--- config.mk ---
export PLATFORM = ihp-sg13g2
export DESIGN_NAME = color_command_writer_flat
export DESIGN_NICKNAME = d
export VERILOG_FILES = /design/src/rtl/color_command_writer_pkg.sv /design/src/rtl/color_command_writer_if.sv /design/src/rtl/color_command_writer_cmd_timeout_counter.sv /design/src/rtl/color_command_writer.sv /design/src/flat_wrapper.sv
export SDC_FILE = /design/constraint.sdc
export NUM_CORES = 1
export LEC_CHECK = 0
export BUFFER_PORTS_ARGS = -buffer_cell sg13g2_buf_2
export CORE_ASPECT_RATIO = 0.8
export CORE_MARGIN = 35
export CORE_UTILIZATION = 50
export CTS_BUF_LIST = sg13g2_buf_8 sg13g2_buf_16
export CTS_CLUSTER_SIZE = 5
export DETAILED_ROUTE_END_ITERATION = 10
export MAX_ROUTING_LAYER = Metal4
export PLACE_DENSITY = 0.74
export SLEW_MARGIN = 0
export SYNTH_ARGS = -nofsm -noshare
export SYNTH_HDL_FRONTEND = slang
export SYNTH_HIERARCHICAL = 1
export SYNTH_SLANG_ARGS = --single-unit
--- constraint.sdc ---
create_clock -name Clk -period 4.9 [get_ports Clk]
set_clock_uncertainty 0.15 [all_clocks]
set_input_delay 1.225 -clock Clk [delete_from_list [all_inputs] [get_ports Clk]]
set_output_delay 1.225 -clock Clk [all_outputs]
set_load 0.02 [all_outputs]
--- src/rtl/color_command_writer_pkg.sv ---
// Shared Color_Manager widths, header constant and writer state encoding.
// Checksum framing is enabled by defining CMD_CHECKSUM_EN.
package color_command_writer_pkg;

  localparam int CMD_ADDR_W  = 10;
  localparam int CMD_DATA_W  = 14;
  localparam int CMD_ERR_W   = 8;
  localparam int CMD_TIMEOUT = 1000;

  localparam logic [7:0] CMD_HDR = 8'hA5;

  typedef enum logic [2:0] {
    ST_IDLE,
    ST_ADDR_H,
    ST_ADDR_L,
    ST_DATA_H,
    ST_DATA_L,
    ST_CSUM,
    ST_ISSUE
  } cmd_state_e;

endpackage

--- src/rtl/color_command_writer_if.sv ---
// Byte stream in, colour-entry write out, plus error/status outputs.
// master = writer side, slave = environment side.
interface color_command_writer_if
  import color_command_writer_pkg::*;
#(
  parameter int C_ADDR_WIDTH  = CMD_ADDR_W,
  parameter int C_DATA_WIDTH  = CMD_DATA_W,
  parameter int ERR_CNT_WIDTH = CMD_ERR_W
);

  logic [7:0]               Byte_In;
  logic                     Byte_Valid;
  logic                     Byte_Rdy;
  logic [C_ADDR_WIDTH-1:0]  C_Addr;
  logic [C_DATA_WIDTH-1:0]  C_Data;
  logic                     C_Valid;
  logic                     C_Rdy;
  logic                     Frame_Error;
  logic [ERR_CNT_WIDTH-1:0] Error_Count;
  logic                     Busy;

  modport master (
    input  Byte_In, Byte_Valid, C_Rdy,
    output Byte_Rdy, C_Addr, C_Data, C_Valid,
    output Frame_Error, Error_Count, Busy
  );

  modport slave (
    output Byte_In, Byte_Valid, C_Rdy,
    input  Byte_Rdy, C_Addr, C_Data, C_Valid,
    input  Frame_Error, Error_Count, Busy
  );

endinterface

--- src/rtl/color_command_writer_cmd_timeout_counter.sv ---
// Inter-byte idle counter; expired flags the edge on which it reaches
// TIMEOUT_CYCLES-1. Requires TIMEOUT_CYCLES >= 2.
module cmd_timeout_counter #(
  parameter int TIMEOUT_CYCLES = 1000
) (
  input  logic clk,
  input  logic rst,
  input  logic clear,
  input  logic enable,
  output logic expired
);

  localparam int CW = $clog2(TIMEOUT_CYCLES);
  localparam logic [CW-1:0] LIM = CW'(TIMEOUT_CYCLES - 2);

  logic [CW-1:0] cnt_q, cnt_d;

  always_comb begin
    cnt_d = '0;
    if (enable && !clear) cnt_d = cnt_q + CW'(1);
  end

  assign expired = enable && !clear && (cnt_q == LIM);

  always_ff @(posedge clk) begin
    if (rst) cnt_q <= '0;
    else     cnt_q <= cnt_d;
  end

endmodule

--- src/rtl/color_command_writer.sv ---
// Parses A5-headed command frames into Color_Manager entry writes.
// CMD_CHECKSUM_EN adds a trailing XOR checksum byte and its error path.
module color_command_writer
  import color_command_writer_pkg::*;
#(
  parameter int C_ADDR_WIDTH   = CMD_ADDR_W,
  parameter int C_DATA_WIDTH   = CMD_DATA_W,
  parameter int TIMEOUT_CYCLES = CMD_TIMEOUT,
  parameter int ERR_CNT_WIDTH  = CMD_ERR_W
) (
  input logic                    Clk,
  input logic                    Rst,
  color_command_writer_if.master bus
);

  cmd_state_e state_q, state_d;

  logic [7:0] addr_h_q, addr_h_d;
  logic [7:0] addr_l_q, addr_l_d;
  logic [7:0] data_h_q, data_h_d;
  logic [7:0] data_l_q, data_l_d;

  logic                     c_valid_q, c_valid_d;
  logic [C_ADDR_WIDTH-1:0]  c_addr_q, c_addr_d;
  logic [C_DATA_WIDTH-1:0]  c_data_q, c_data_d;
  logic                     frame_error_q, frame_error_d;
  logic [ERR_CNT_WIDTH-1:0] err_cnt_q, err_cnt_d;

  logic accept;
  logic cnt_en;
  logic expired;
  logic frame_done;

`ifdef CMD_CHECKSUM_EN
  logic csum_ok;
  assign csum_ok =
    (addr_h_q ^ addr_l_q ^ data_h_q ^ data_l_q) == bus.Byte_In;
`endif

  assign accept = bus.Byte_Valid && bus.Byte_Rdy;
  assign cnt_en = (state_q != ST_IDLE) && (state_q != ST_ISSUE);

  cmd_timeout_counter #(
    .TIMEOUT_CYCLES (TIMEOUT_CYCLES)
  ) u_timeout (
    .clk     (Clk),
    .rst     (Rst),
    .clear   (accept),
    .enable  (cnt_en),
    .expired (expired)
  );

  always_ff @(posedge Clk) begin
    if (Rst) begin
      state_q       <= ST_IDLE;
      addr_h_q      <= '0;
      addr_l_q      <= '0;
      data_h_q      <= '0;
      data_l_q      <= '0;
      c_valid_q     <= 1'b0;
      c_addr_q      <= '0;
      c_data_q      <= '0;
      frame_error_q <= 1'b0;
      err_cnt_q     <= '0;
    end else begin
      state_q       <= state_d;
      addr_h_q      <= addr_h_d;
      addr_l_q      <= addr_l_d;
      data_h_q      <= data_h_d;
      data_l_q      <= data_l_d;
      c_valid_q     <= c_valid_d;
      c_addr_q      <= c_addr_d;
      c_data_q      <= c_data_d;
      frame_error_q <= frame_error_d;
      err_cnt_q     <= err_cnt_d;
    end
  end

  always_comb begin
    state_d       = state_q;
    frame_error_d = 1'b0;
    frame_done    = 1'b0;
    unique case (state_q)
      ST_IDLE:
        if (accept && bus.Byte_In == CMD_HDR)
          state_d = ST_ADDR_H;
      ST_ADDR_H: if (accept) state_d = ST_ADDR_L;
      ST_ADDR_L: if (accept) state_d = ST_DATA_H;
      ST_DATA_H: if (accept) state_d = ST_DATA_L;
`ifdef CMD_CHECKSUM_EN
      ST_DATA_L: if (accept) state_d = ST_CSUM;
      ST_CSUM:
        if (accept) begin
          if (csum_ok) begin
            state_d    = ST_ISSUE;
            frame_done = 1'b1;
          end else begin
            state_d       = ST_IDLE;
            frame_error_d = 1'b1;
          end
        end
`else
      ST_DATA_L:
        if (accept) begin
          state_d    = ST_ISSUE;
          frame_done = 1'b1;
        end
`endif
      ST_ISSUE: if (bus.C_Rdy) state_d = ST_IDLE;
      default:  state_d = ST_IDLE;
    endcase
    // a byte landing on the expiry edge keeps the frame alive
    if (expired && !accept) begin
      state_d       = ST_IDLE;
      frame_error_d = 1'b1;
    end
  end

  always_comb begin
    addr_h_d  = addr_h_q;
    addr_l_d  = addr_l_q;
    data_h_d  = data_h_q;
    data_l_d  = data_l_q;
    c_valid_d = c_valid_q;
    c_addr_d  = c_addr_q;
    c_data_d  = c_data_q;
    err_cnt_d = err_cnt_q;
    if (accept) begin
      unique case (state_q)
        ST_ADDR_H: addr_h_d = bus.Byte_In;
        ST_ADDR_L: addr_l_d = bus.Byte_In;
        ST_DATA_H: data_h_d = bus.Byte_In;
        ST_DATA_L: data_l_d = bus.Byte_In;
        default:   ;
      endcase
    end
    if (frame_done) begin
      c_valid_d = 1'b1;
      c_addr_d  = C_ADDR_WIDTH'({addr_h_q, addr_l_q});
      c_data_d  = C_DATA_WIDTH'({data_h_q, data_l_d});
    end else if (state_q == ST_ISSUE && bus.C_Rdy) begin
      c_valid_d = 1'b0;
    end
    if (frame_error_d && !(&err_cnt_q))
      err_cnt_d = err_cnt_q + ERR_CNT_WIDTH'(1);
  end

  always_comb begin
    bus.Byte_Rdy = !Rst && (state_q != ST_ISSUE);
    bus.Busy     = state_q != ST_IDLE;
  end

  assign bus.C_Valid     = c_valid_q;
  assign bus.C_Addr      = c_addr_q;
  assign bus.C_Data      = c_data_q;
  assign bus.Frame_Error = frame_error_q;
  assign bus.Error_Count = err_cnt_q;

endmodule

--- src/flat_wrapper.sv ---
// flat-port wrapper written by rule: the top's interface ports become plain ports
module color_command_writer_flat import color_command_writer_pkg::*;
#(
  parameter int C_ADDR_WIDTH   = CMD_ADDR_W,
  parameter int C_DATA_WIDTH   = CMD_DATA_W,
  parameter int TIMEOUT_CYCLES = CMD_TIMEOUT,
  parameter int ERR_CNT_WIDTH  = CMD_ERR_W
)
  (Clk, Rst, bus_Byte_In, bus_Byte_Valid, bus_C_Rdy, bus_Byte_Rdy, bus_C_Addr, bus_C_Data, bus_C_Valid, bus_Frame_Error, bus_Error_Count, bus_Busy);
  color_command_writer_if #(.C_ADDR_WIDTH(C_ADDR_WIDTH), .C_DATA_WIDTH(C_DATA_WIDTH), .ERR_CNT_WIDTH(ERR_CNT_WIDTH)) bus_i ();
  input logic Clk;
  input logic Rst;
  input wire logic [$bits(bus_i.Byte_In)-1:0] bus_Byte_In;
  input wire logic [$bits(bus_i.Byte_Valid)-1:0] bus_Byte_Valid;
  input wire logic [$bits(bus_i.C_Rdy)-1:0] bus_C_Rdy;
  output wire logic [$bits(bus_i.Byte_Rdy)-1:0] bus_Byte_Rdy;
  output wire logic [$bits(bus_i.C_Addr)-1:0] bus_C_Addr;
  output wire logic [$bits(bus_i.C_Data)-1:0] bus_C_Data;
  output wire logic [$bits(bus_i.C_Valid)-1:0] bus_C_Valid;
  output wire logic [$bits(bus_i.Frame_Error)-1:0] bus_Frame_Error;
  output wire logic [$bits(bus_i.Error_Count)-1:0] bus_Error_Count;
  output wire logic [$bits(bus_i.Busy)-1:0] bus_Busy;
  assign bus_i.Byte_In = bus_Byte_In;
  assign bus_i.Byte_Valid = bus_Byte_Valid;
  assign bus_i.C_Rdy = bus_C_Rdy;
  assign bus_Byte_Rdy = bus_i.Byte_Rdy;
  assign bus_C_Addr = bus_i.C_Addr;
  assign bus_C_Data = bus_i.C_Data;
  assign bus_C_Valid = bus_i.C_Valid;
  assign bus_Frame_Error = bus_i.Frame_Error;
  assign bus_Error_Count = bus_i.Error_Count;
  assign bus_Busy = bus_i.Busy;
  color_command_writer #(.C_ADDR_WIDTH(C_ADDR_WIDTH), .C_DATA_WIDTH(C_DATA_WIDTH), .TIMEOUT_CYCLES(TIMEOUT_CYCLES), .ERR_CNT_WIDTH(ERR_CNT_WIDTH)) u_core (.Clk(Clk), .Rst(Rst), .bus(bus_i));
endmodule
# Yosys cells after proc, flatten, opt, wreduce, memory -nomap -nowiden
# Index checks and enable logic that the tools add are counted.
dict set report totals {
  register_bits 71
  in_bits 12
  output_inout_bits 36
  word_cells 64
}
dict set report op_classes {
  n_addsub 2
  n_eq_ne 14
  mux 14
  bitwise 1
  reduce_logical 22
}
# cell count
set op_table {}
lappend op_table {{3-bit two-way mux} 6}
lappend op_table {{3-bit case mux with 6 select lines} 1}
lappend op_table {{8-bit two-way mux} 2}
lappend op_table {{10-bit by 1-bit adder with 10-bit output (second input constant)} 1}
lappend op_table {{10-bit equality test (second input constant)} 1}
lappend op_table {{2-bit by 1-bit != test with 1-bit output (second input constant)} 5}
lappend op_table {{1-bit logical AND} 9}
lappend op_table {{8-bit by 1-bit adder with 8-bit output (second input constant)} 1}
lappend op_table {{8-bit equality test (second input constant)} 1}
lappend op_table {{8-bit AND reduction} 1}
lappend op_table {{3-bit by 2-bit equality test with 1-bit output (second input constant)} 2}
lappend op_table {{3-bit equality test (second input constant)} 2}
lappend op_table {{2-bit AND reduction} 3}
lappend op_table {{6-bit AND reduction} 1}
lappend op_table {{1-bit two-way mux} 5}
lappend op_table {{2-bit OR reduction} 2}
lappend op_table {{3-bit by 1-bit equality test with 1-bit output (second input constant)} 1}
lappend op_table {{1-bit zero test} 3}
lappend op_table {{3-bit zero test} 1}
lappend op_table {{3-bit != test (second input constant)} 1}
lappend op_table {{3-bit nonzero test} 1}
lappend op_table {{2-bit != test (second input constant)} 1}
lappend op_table {{2-bit nonzero test} 1}
lappend op_table {{1-bit NOT} 1}

# Logic depth before layout (Yosys ltp)
dict set report depth {
  depth_word 9
  mapped_depth 11
  ltp_nobuf 8
}

# Hierarchy
# Netlist, hierarchy kept.
# mod n_inst cells_per_inst area_per_inst_um2 seq_area_each_um2
set by_module_without_submodules {}
lappend by_module_without_submodules {color_command_writer 1 274 4536.0 2596.4}
lappend by_module_without_submodules {cmd_timeout_counter 1 60 1019.7 489.9}

# Least setup slack after synthesis
# OpenSTA, ideal clock, no wires.
dict set report synth_path {
  kind {input port to output port}
  startpoint {input port Rst}
  endpoint {output port bus_Byte_Rdy}
  t_arrival_ns 1.619
  required_time_ns 3.525
  setup_slack_ns 1.906
  path_stages 3
  path_buffers 2
  cell_sequence {buf_2 -> buf_1 -> nor2b_1}
}
dict set report synth_via {
  elab_chain_len 2
}
# item line
set synth_lines {}
lappend synth_lines {{start, declared} flat_wrapper.sv:12} ;# input logic Rst;
lappend synth_lines {{1-bit zero test} color_command_writer.sv:149} ;# bus.Byte_Rdy = !Rst && (state_q != ST_ISSUE);
lappend synth_lines {{1-bit logical AND} color_command_writer.sv:149}
lappend synth_lines {{end, declared} flat_wrapper.sv:16} ;# output wire logic [$bits(bus_i.Byte_Rdy)-1:0] bus_Byte_Rdy;
# No other way between the ends.

# Final worst setup path
# Ends and elaborated chain as after synthesis.

==> out/metrics.yaml <==
max_freq_mhz: 351.7
grt_pass1_wl_mm: 16.72
arrival_ns: 1.47
p_int_mw: 1.190
syn_area_um2: 5556
wl_metal3_mm: 4.642
wl_per_cell_um: 23.55
crit_required_ns: 3.52
pin_count: 48
drt_iter0_drc: 139
slew_headroom_pct: 81.31
p_seq_share_pct: 50.3
syn_inst: 334
clock_latency_ns: 0.29
synth_ff_type: "dfrbpq_1"
start_util_pct: 52.07
grt_pass1_vias: 2557
die_h_um: 164.3
grt_max_degree: 17
globalRoute.totalOverflow: 0
core_um2: 10670
area_growth_pct: 27.53
clk_pin_slew_ns: 0.03
cts_buffers: 17
synth.avg_cell_area_um2: 16.63
vias: 2499
top_layer_used: "Metal4"
vdd_drop_max_mv: 5.242
first_pass_iters: 4
dieArea_um2: 30860
failed_checks: "fanout limit"
nets: 471
diodes: 0
start_kind: "primary input"
drv_slew: 0
swShare_pct: 14.13
p_leak_nw: 266.2
setup_viol: 0
wirelength_metal2_mm: 6.005
finalHoldViolations: 0
die_w_um: 187.9
routed_wl_mm: 10.79
final_antenna_net_count: 0
switching_power_uw: 195.8
place_congestion: 0.6389
via_per_inst: 5.456
combPwrFrac_pct: 1.5
antenna_found_initial: 0
power_mw: 1.386
synthTopCellsByArea: "dfrbpq_1 56%, nand2_1 11%, a21oi_1 8.5%"
period_share_pct: 58.03
maxCapViolCount: 0
cts_root_buf: "buf_8"
cp_slowest_cell: "buf_2"
track_usage_pct: 6.661
rsz0062_at_grt: "no"
yosys.area.top_type: "dfrbpq_1"
synth_seq_area_share_pct: 55.55
fin_tns_setup_ns: 0
drive_above_1_share_pct: 16.16
cts_setup_buffers: 0
status: "finished, violations left"
htree_levels: 4
hp-class: "register to register"
cpPeakStageDelay_ns: 0.11
ys_types: 33
power_density_nw_per_um2: 195.6
end_kind: "output port"
ys_ff_latch: 63
critPathKind: "primary input to output port"
cts_tree: "built"
pwr-share-clk_pct: 48.2
cts.sinks: 63
worst-path-max-fanout: 6
yosys.area.top_type_share_pct: 55.55
crit_chain: "buf_2, nor2b_1, buf_2"
clock_path_buffers: 2
hpwlAfterDp_mm: 8.438
final_core_utilization_pct: 66.41
wl_metal4_um: 138
ys_warn_count: 5
worstMarginPinSlew_ns: 0.4685
rows: 24
port_buffers: 47
taps: 0
cts_hold_repair.buffers: 0
drv_fanout: 1
post_cts_resized: 0
cpMostUsedCell: "buf_2"
min_period_ns: 2.843
drc: 0
==> registers in the layout, summed over array words and instances (netlist names) <==
| signal | cells |
|---|---|
| u_core/bus.C_Data | 14 |
| u_core/bus.C_Addr | 10 |
| u_core/u_timeout/cnt_q | 10 |
| u_core/addr_l_q | 8 |
| u_core/bus.Error_Count | 8 |
| u_core/data_h_q | 6 |
| u_core/state_q | 3 |
| u_core/addr_h_q | 2 |
| u_core/bus.C_Valid | 1 |
| u_core/bus.Frame_Error | 1 |
==> area by class of cell <==
class                   count  area, µm²
inverters                  15      83.46
tie cells                  63      457.2
repair buffers             67      571.5
clock inverters             1      5.443
flip-flops and latches     63       3086
fillers                   522       3583
multi-input cells         232       2132
clock buffers              17      749.3
==> critical path, delay by kind of cell <==
kind	cells	cell delay [ns]
buf+inv	2	0.19
simple gates	1	0.06
==> metrics by stage <==
step                      setup WS [ns]  cell area [µm²]  hold WS, ns  cells
final                             2.057             7085       0.1390    458
after global placement            1.979             6330       0.1297    440
after floorplan                   1.906             5998       0.1233    395
after CTS                         2.050             7085       0.1337    458
after global routing              2.027             7085       0.1497    458
after detailed placement          1.862             6330       0.1370    440
==> power groups by stage <==
stage                     registers (mW)  clock network (mW)  logic [mW]
after global routing               0.696               0.696      0.0235
after detailed placement           0.703                   0      0.0196
final                              0.697               0.668      0.0208
after floorplan                    0.703                   0      0.0116
after global placement             0.703                   0      0.0193
after CTS                          0.697               0.678      0.0196
==> synth_stat cells, types with 3 or more instances <==
cell type  instances
nand2_1           88
dfrbpq_1          63
a21oi_1           52
nor3_1            15
inv_1             14
buf_1             12
nand2b_1           8
nor2_1             8
buf_2              6
nand3_1            6
and2_1             5
nand4_1            5
nor2b_1            5
o21ai_1            5
xnor2_1            5
and4_1             4
mux2_1             4
nor3_2             4
a221oi_1           3
nor4_1             3
or2_1              3
==> metal layers <==
metal | GRT usage, % | vias to the layer above
Metal5 | - | -
Metal4 | 0 | 0
Metal3 | 7.417 | 38
Metal2 | 12.34 | 1105
Metal1 | - | 1356
==> final timing paths <==
check,endpoint,from,slack (ns),cells after the start
worst max-delay path,bus_Byte_Rdy,Rst,2.06,3
worst max register to register,u_core/bus.Error_Count[6]$_SDFFE_PP0P_,u_core/state_q[2]$_SDFFE_PP0P_,2.92,9
worst min-delay path,u_core/bus.C_Addr[0]$_SDFFE_PP0P_,u_core/addr_l_q[0]$_SDFFE_PP0P_,0.14,2
worst min register to register,u_core/bus.C_Addr[0]$_SDFFE_PP0P_,u_core/addr_l_q[0]$_SDFFE_PP0P_,0.14,2
==> cell families after synthesis <==
| logic type | share of synthesized area, % |
|---|---|
| xor gates and xnor gates | 1.568 |
| and+or+nand+nor | 25.15 |
| DFF | 55.55 |
| muxes | 1.306 |
| other | 0.2613 |
| buffers and inverters | 5.813 |
| AOI/OAI and AO/OA | 10.35 |
==> cells in the final DEF (no fill, tap or decap), types with 3 or more instances in the layout <==
cell      Yosys  routed
a21oi_1      52      52
a221oi_1      3       3
and2_1        5       5
and4_1        4       4
buf_1        12      20
buf_16        1      16
buf_2         6      47
dfrbpq_1     63      63
inv_1        14      15
mux2_1        4       4
nand2_1      88      88
nand2b_1      8       8
nand3_1       6       6
nand4_1       5       5
nor2_1        8       8
nor2b_1       5       5
nor3_1       15      15
nor3_2        4       4
nor4_1        3       3
o21ai_1       5       5
or2_1         3       3
tiehi         2      63
xnor2_1       5       5
(Power assumes the default switching activity.)
